File: src/rtl/phys_free_list_pkg.sv
// Shared rename-stage definitions: register-file sizes, zero register and free-list FSM states.
package phys_free_list_pkg;

    localparam int unsigned PHYS_REG_SZ     = 64;
    localparam int unsigned REG_SZ          = 32;
    localparam int unsigned PHYS_REG_IDX_SZ = $clog2(PHYS_REG_SZ);
    localparam int unsigned ZERO_REG        = 0;

    typedef enum logic [1:0] {
        FL_INIT,
        FL_READY,
        FL_RECOVER
    } FL_STATE;

endpackage

File: src/rtl/phys_free_list.sv
// Physical-register free list: circular buffer with speculative head, retired head and tail,
// self-initialised after reset and rolled back to the retired head on a mispredict.
module phys_free_list #(
    parameter int unsigned PHYS_REG_SZ = phys_free_list_pkg::PHYS_REG_SZ,
    parameter int unsigned ARCH_REG_SZ = phys_free_list_pkg::REG_SZ,
    parameter int unsigned LIST_SZ     = PHYS_REG_SZ - ARCH_REG_SZ,
    localparam int unsigned PR_W       = $clog2(PHYS_REG_SZ) + 1,
    localparam int unsigned IDX_W      = $clog2(LIST_SZ),
    localparam int unsigned PTR_W      = IDX_W + 1
) (
    input  logic             clk,
    input  logic             reset_n,
    input  logic             alloc_req,
    output logic             alloc_gnt,
    output logic [PR_W-1:0]  alloc_pr,
    input  logic             retire_enable,
    input  logic [PR_W-1:0]  retire_old_pr,
    input  logic             recover_enable,
    output logic             fl_ready,
    output logic [PTR_W-1:0] free_count,
    output logic             fl_error
);

    import phys_free_list_pkg::*;

    FL_STATE          state_q;
    logic [IDX_W-1:0] init_cnt_q;
    logic [PTR_W-1:0] head_q;
    logic [PTR_W-1:0] tail_q;
    logic [PTR_W-1:0] commit_head_q;
    logic [PTR_W-1:0] commit_head_d;
    logic [PR_W-1:0]  entries_q [LIST_SZ];
    logic             fl_error_q;

    logic [PTR_W-1:0] count;
    logic             empty;
    logic             full;
    logic             ready;
    logic             retire_ok;
    logic             retire_wr;

    // LIST_SZ is a power of two, so plain overflow wraps the index and toggles the wrap bit.
    function automatic logic [PTR_W-1:0] ptr_inc(input logic [PTR_W-1:0] ptr);
        return ptr + PTR_W'(1);
    endfunction

    always_comb begin
        count         = tail_q - head_q;
        empty         = (count == '0);
        full          = (count == PTR_W'(LIST_SZ));
        ready         = (state_q == FL_READY);
        alloc_gnt     = alloc_req & ready & ~empty & ~recover_enable;
        alloc_pr      = ready ? entries_q[head_q[IDX_W-1:0]] : '0;
        retire_ok     = retire_enable & (state_q != FL_INIT) & ~full;
        retire_wr     = retire_ok & (retire_old_pr != PR_W'(ZERO_REG));
        commit_head_d = retire_ok ? ptr_inc(commit_head_q) : commit_head_q;
    end

    assign free_count = count;
    assign fl_ready   = ready;
    assign fl_error   = fl_error_q;

    always_ff @(posedge clk or negedge reset_n) begin
        if (!reset_n) begin
            state_q       <= FL_INIT;
            init_cnt_q    <= '0;
            head_q        <= '0;
            tail_q        <= '0;
            commit_head_q <= '0;
            fl_error_q    <= 1'b0;
        end else begin
            unique case (state_q)
                FL_INIT: begin
                    init_cnt_q <= init_cnt_q + IDX_W'(1);
                    if (retire_enable || recover_enable) begin
                        fl_error_q <= 1'b1;
                    end
                    if (init_cnt_q == IDX_W'(LIST_SZ - 1)) begin
                        head_q        <= '0;
                        commit_head_q <= '0;
                        tail_q        <= PTR_W'(LIST_SZ);
                        state_q       <= FL_READY;
                    end
                end
                FL_READY, FL_RECOVER: begin
                    commit_head_q <= commit_head_d;
                    if (retire_wr) begin
                        tail_q <= ptr_inc(tail_q);
                    end
                    if (retire_enable && full) begin
                        fl_error_q <= 1'b1;
                    end
                    // Rollback uses the retired head including this cycle's retire.
                    if (recover_enable) begin
                        head_q  <= commit_head_d;
                        state_q <= FL_RECOVER;
                    end else begin
                        if (alloc_gnt) begin
                            head_q <= ptr_inc(head_q);
                        end
                        state_q <= FL_READY;
                    end
                end
                default: state_q <= FL_INIT;
            endcase
        end
    end

    // Storage is deliberately not reset; INIT rewrites every slot before first use.
    always_ff @(posedge clk) begin
        if (state_q == FL_INIT) begin
            entries_q[init_cnt_q] <= PR_W'(ARCH_REG_SZ) + PR_W'(init_cnt_q);
        end else if (retire_wr) begin
            entries_q[tail_q[IDX_W-1:0]] <= retire_old_pr;
        end
    end

endmodule

File: config.mk
export PLATFORM = ihp-sg13g2
export DESIGN_NAME = phys_free_list
export DESIGN_NICKNAME = d
export VERILOG_FILES = /design/src/rtl/phys_free_list_pkg.sv /design/src/rtl/phys_free_list.sv
export SDC_FILE = /design/constraint.sdc
export NUM_CORES = 1
export LEC_CHECK = 0
export BUFFER_PORTS_ARGS = -buffer_cell sg13g2_buf_4
export CORE_UTILIZATION = 55
export CTS_CLUSTER_DIAMETER = 50
export DETAILED_ROUTE_END_ITERATION = 8
export GPL_ROUTABILITY_DRIVEN = 0
export PLACE_DENSITY = 0.74
export SYNTH_ARGS = -nofsm -noshare
export SYNTH_HDL_FRONTEND = slang
export SYNTH_SLANG_ARGS = --single-unit
File: constraint.sdc
create_clock -name clk -period 2.53 [get_ports clk]
set_clock_uncertainty 0.2 [all_clocks]
set_input_delay 0.253 -clock clk [delete_from_list [all_inputs] [get_ports clk]]
set_output_delay 0.253 -clock clk [all_outputs]
set_load 0.01 [all_outputs]
* Yosys cells after proc, flatten, opt, wreduce, memory -nomap -nowiden
Memory sizes are Yosys's and may differ from the RTL's.
Cells that the tools add are included.
** Word-level totals
- Flip-flop bits (word level) :: 26
- Memory bits (writable) :: 224
- Output and inout bits :: 16
- Memories kept :: 1
** Cells by class
- Add/sub/neg operators :: 6
- Eq/ne operators :: 9
- Multiplexer cells :: 24
- Bitwise operators :: 9
- Reductions and logical operators :: 13
** Memory list
- entries_q :: depth 32, bits a word 7, read ports 1, clocked after memory_dff 0, wr ports 1, line phys_free_list.sv:32 : logic [PR_W-1:0] entries_q [LIST_SZ];
** Operator list (count)
- 6-bit 2-to-1 mux :: 6
- 6-bit case mux with 2 select lines :: 3
- 6-bit by 1-bit adder with 6-bit output (second input constant) :: 3
- 7-bit 2-to-1 mux :: 2
- 3-bit AND reduction :: 3
- 1-bit 2-to-1 mux :: 8
- 2-bit != test (second input constant) :: 4
- 6-bit by 5-bit adder with 7-bit output (first input constant) :: 1
- 7-bit nonzero test :: 1
- 7-bit OR reduction :: 1
- 1-bit AND :: 6
- 6-bit equality test (second input constant) :: 1
- 6-bit logical NOT :: 1
- 6-bit subtractor :: 1
- 5-bit by 1-bit adder with 5-bit output (second input constant) :: 1
- 5-bit equality test (second input constant) :: 1
- 5-bit 2-to-1 mux :: 1
- 2-bit 2-to-1 mux :: 2
- 2-bit case mux with 2 select lines :: 1
- 2-bit nonzero test :: 2
- 3-bit != test (second input constant) :: 1
- 1-bit NOT :: 3
- 2-bit by 1-bit equality test with 1-bit output (second input constant) :: 1
- 2-bit equality test (second input constant) :: 1
- 6 further kinds :: 6

* Logic depth before layout (Yosys ltp)
- Depth after elaboration :: 10
- Depth in mapped cells :: 13

* Worst setup path before layout
No wires, ideal clock.
- Path kind :: register to register
- Start point :: reg head_q[0]
- End point :: mem entries_q[3][6] (netlist name)
- Arrival :: 1.741 ns
- Required time :: 2.208 ns
- Setup slack :: 0.466 ns
- Cell stages (with the launch flop) :: 14
- Clock period less this slack :: 2.064 ns
- Cell sequence :: dfrbpq_1 > buf_8 > nor2b_2 > a221oi_1 > buf_4 > o21ai_1 > a21oi_2 > a221oi_1 > buf_8 > buf_16 > mux2_2 > nand2_2 > buf_4 > mux2_1
** On the way
- Longest elaborated chain between the ends :: 10
- Elaborated cells between the ends (all ways) :: 12
- Those cells by class :: add/sub: 1; eq/ne: 1; mux: 6; bitwise: 3; reduce/logical: 1
** Ends and longest elaborated chain
- from (decl) :: line phys_free_list.sv:28 : logic [PTR_W-1:0] head_q;
- from (signal assigned) :: line phys_free_list.sv:95 : head_q <= commit_head_d;
- from (signal assigned) :: line phys_free_list.sv:99 : head_q <= ptr_inc(head_q);
- 6-bit subtractor * :: line phys_free_list.sv:48 : count = tail_q - head_q;
- 6-bit equality test * :: line phys_free_list.sv:50 : full = (count == PTR_W'(LIST_SZ));
- 1-bit NOT * :: line phys_free_list.sv:54 : retire_ok = retire_enable & (state_q != FL_INIT) & ~full;
- 1-bit AND * :: line phys_free_list.sv:54
- 1-bit AND * :: line phys_free_list.sv:55 : retire_wr = retire_ok & (retire_old_pr != PR_W'(ZERO_REG));
- 1-bit 2-to-1 mux * :: line phys_free_list.sv:113 : end else if (retire_wr) begin
- 1-bit 2-to-1 mux * :: line phys_free_list.sv:111 : if (state_q == FL_INIT) begin
- 1-bit 2-to-1 mux (implied by the code) * :: line phys_free_list.sv:114 : entries_q[tail_q[IDX_W-1:0]] <= retire_old_pr;
- 7-bit OR reduction (no line)
- 7-bit 2-to-1 mux (no line) (tied with other cells)
- to (decl) :: line phys_free_list.sv:32
Mark *: on every way between the ends. The rest lies on a longest branch, timed or not.

* Worst setup path in the final report
- Start point :: reg head_q[4]
- End point :: mem entries_q[19][3] (netlist name)
Same word-level chain as after synthesis.

==> results.md <==
- By area the synthesized netlist is led by dfrbpq_1, mux2_1, mux4_1, buf_4, nand2_1.
- The terminating pin of the worst hold path is state_q[1].
- The worst setup path is captured at a flip-flop.
- Dividing total power by cell area gives a power density of 620 mW/mm².
- The length of the first detailed-routing pass in iterations is 5.
- The number of cell rows is 54.
- The final count of hold timing violations is 0.
- The well-tap cell count is 0.
- The path type of the worst setup path is reg2reg.
- After technology mapping, the gate count stands at 1034.
- From left edge to right edge, the die measures 241 µm.
- The first-pass GRT wire length is 65900 µm.
- Timing would allow up to 415 MHz.
- The aggregate negative setup slack is 0 ps.
- The most numerous cell on the critical path is buf_2.
- The mean number of vias per cell is 6.23.
- The count of maximum capacitance violations is 0.
- The worst setup slack after layout is 118 ps.
- The dominant register cell in the synthesized netlist is dfrbpq_1.
- The number of synthesized register bits is 250.
- 0 antenna diodes ended up in the layout.
- The clock tree synthesis step divided the H-tree into 3 levels.
- The share of synthesized area in the top cell type comes to 0.523.
- Clock tree synthesis selected as its root buffer the cell buf_8.
- The number of nets with antenna violations after routing is 0.
- After clock tree synthesis, the clock-pin slew on the worst setup and hold paths is 20 ps.
- The largest net degree at the start of global routing is 9.
- The utilization of the core after routing is 0.666.
- Averaged over all synthesized cells, the footprint is 22.6 µm².
- The standard cell core area is 0.0420 mm².
- After detailed routing, the number of remaining DRC violations is 0.
- In the global route stage, overall resource usage came out at 0.0984.
- The slack of the worst reg-to-reg path is 120 ps.
- The die covers 0.0582 mm².
- The cell accounting for the most synthesized area is dfrbpq_1.
- The initial antenna violation count came to 0.
- The overflow left after global routing is 0.
- The total instance count after detailed placement is 1311.
- The total via count after detailed routing is 8643.
- The starting utilization of the core area is 0.557.
- The post-layout net count is 1378.
- Data on the critical path is required at its endpoint by 2510 ps.
- The cell family contributing the most delay on the critical path is buffers and inverters.
- Summing every instance area after synthesis gives 0.0234 mm².
- The port buffer count is 27.
- The placed wire-length estimate is 32300 µm.
- The number of buffers inserted during clock tree synthesis is 48.
- The clock latency reported for the late side of the worst-skew pair is 310 ps.
- The number of distinct library cell variants in the gate-level netlist after synthesis is 37.
- The largest fanout on the critical path is 8.
- For this run, the slowest stage of the critical path takes 330 ps.
- The longest clock path from root to sink contains 3 buffers.
- Setup violations remaining at the end of the flow were counted as 0.
- OpenSTA, run right after detailed placement, puts the worst setup slack at 30.3 ps.
- Measured along the y axis, the die boundary spans 241 µm.
- The max-slew violation count is 0.
- The startpoint type of the worst setup path is a flip-flop.
- The length in cells of the worst reg-to-reg path is 12.
- The worst hold-check path type is in2reg.
- The tree built by TritonCTS fans out to 250 sinks.
- The iteration-0 DRC count of the detailed router is 553.
- Dividing the final minimum period by the clock period gives 0.953.
- In this run the critical register-to-register path is captured at entries_q[19][3].
- Of the synthesized area, sequential elements account for 0.523.
- The signal on the critical path passes through xnor2_1 -> mux2_1 -> or3_1 -> a21oi_2 -> a221oi_1 -> buf_2 -> buf_1 -> o21ai_1 -> buf_2 -> buf_2 -> buf_1 -> mux2_1.
- The number of ports placed on the die boundary is 28.
- For this run, the number of Yosys warnings is 1.
- Measured against its own limit, the worst slew margin works out to 0.865.
- The max-fanout violation count is 0.
- The via count of the first global-routing pass is 9170.
- The total power after layout is 17.4 mW.
- The count of placed standard cells in the final layout, fillers left out is 1387.
- The worst hold path begins at recover_enable.
- The critical path contains buffers and inverters numbering 5 combined.
- TritonCTS built the clock tree.
- Of the cells placed in the final design, the portion with a size suffix greater than 1 is 0.137.
- The critical path arrival is 2390 ps.
- In this run the static leakage power is 1080 nW.
- Summed over all layers, the routed wires come to 43000 µm.
- The time the final worst path needs with I/O delays and setup is 2410 ps.
- The worst hold path passes through 3 cells.
- The wire length per cell after detailed routing is 31.0 µm.
- The actual slew at the worst max-slew pin is 339 ps.
- The growth of design area from synthesis to finish is 19.5%.
- The flow ran to the end, and the final reports show no timing, DRC or antenna violations.
- The largest voltage drop on the vdd net is 8.47 mV.
- The startpoint of the most critical register-to-register path is head_q[4].
- The cell with the biggest individual delay on the critical path is dfrbpq_1.
==> through the flow <==
| stage | cell area [µm²] | hold slack [ps] |
|---|---|---|
| after floorplan | 25000 | 62.8 |
| after global placement | 25600 | 73.0 |
| after detailed placement | 25600 | 77.5 |
| after CTS | 27900 | 3.45 |
| after global routing | 28000 | 20.1 |
| final | 28000 | 26.3 |
==> logic make-up after synthesis <==
kind of cell / share of synthesized area
AO/OA/AOI/OAI: 0.0543
XOR/XNOR: 0.0136
buffers and inverters: 0.0543
flip-flops: 0.523
multiplexers: 0.275
other: 0.000310
AND/OR/NAND/NOR: 0.0789
==> what timing repair did <==
item,4_1_cts,5_1_grt
hold buffers,3,0
setup buffers,0,2
pin swaps,2,7
setup endpoints to repair,7,65
gates resized for setup,12,15
hold endpoints to repair,6,0
==> cell type report <==
cell class | instances | area [µm²]
timing repair buffer | 168 | 1840
fill | 1904 | 14100
clock buffer | 51 | 2100
inverter | 23 | 125
clock inverter | 20 | 151
tie | 224 | 1630
multi-input combinational | 651 | 9890
sequential | 250 | 12200
==> cells in the mapped netlist, types with 20 or more instances <==
| cell | n |
|---|---|
| mux2_1 | 255 |
| o21ai_1 | 36 |
| buf_4 | 29 |
| buf_2 | 32 |
| dfrbpq_1 | 250 |
| mux4_1 | 46 |
| nand2_1 | 52 |
| nor2_1 | 45 |
| buf_1 | 44 |
| a21o_1 | 20 |
| nand2b_1 | 20 |
| inv_1 | 23 |
==> worst reg2reg max path, delay by kind of cell (launching register included) <==
| kind | cells | stage delay (ps) |
|---|---|---|
| AOI/OAI and AO/OA | 3 | 300 |
| buffers and inverters | 5 | 740 |
| and+or+nand+nor | 1 | 170 |
| muxes | 2 | 370 |
| DFF | 1 | 330 |
| xor gates and xnor gates | 1 | 190 |
==> sequential cells by signal (all words and copies together) (netlist names) <==
register / flops
fl_error: 1
head_q: 6
init_cnt_q: 5
tail_q: 6
entries_q: 224
commit_head_q: 6
state_q: 2
==> placed cells by master (no fill, tap or decap), types with 8 or more instances in the layout <==
cell	synthesis	routed
mux2_1	255	253
dfrbpq_1	250	249
tiehi	1	224
buf_1	44	73
nand2_1	52	52
buf_4	29	49
mux4_1	46	46
nor2_1	45	45
buf_16	1	41
o21ai_1	36	36
buf_2	32	32
inv_1	23	30
buf_8	3	21
a21o_1	20	20
nand2b_1	20	19
a21oi_1	19	18
a221oi_1	17	17
a22oi_1	17	17
nand2_2	17	17
xnor2_1	16	16
nand3_1	16	16
nor3_1	14	14
and2_1	9	9
inv_2	0	8
==> layer usage <==
metal | wire length (µm) | global-route usage | up-vias
Metal3 | 19700 | 0.163 | 185
Metal4 | 1310 | 0.00248 | 0
Metal1 | - | - | 4401
Metal2 | 22000 | 0.235 | 4057
Metal5 | 0 | 0 | -
==> power breakdown <==
group          switching (mW)  internal (mW)  total [mW]
clock network            1.31           2.68        3.98
registers               0.561           7.39        7.95
logic                    2.60           2.82        5.43
total                    4.47           12.9        17.4
==> worst max path at each step <==
| stage | from | end | slack (ps) | cells past startpoint |
|---|---|---|---|---|
| finish | head_q[4] | entries_q[19][3] | 120 | 12 |
| CTS | head_q[4] | entries_q[19][3] | 8 | 11 |
| floorplan | head_q[0] | entries_q[3][6] | 470 | 13 |
| detailed placement | head_q[4] | entries_q[19][3] | 30 | 11 |
| global placement | head_q[4] | entries_q[17][3] | 30 | 11 |
| global route | tail_q[2] | entries_q[23][6] | -10 | 11 |
Power figures use the tool's default switching activity.
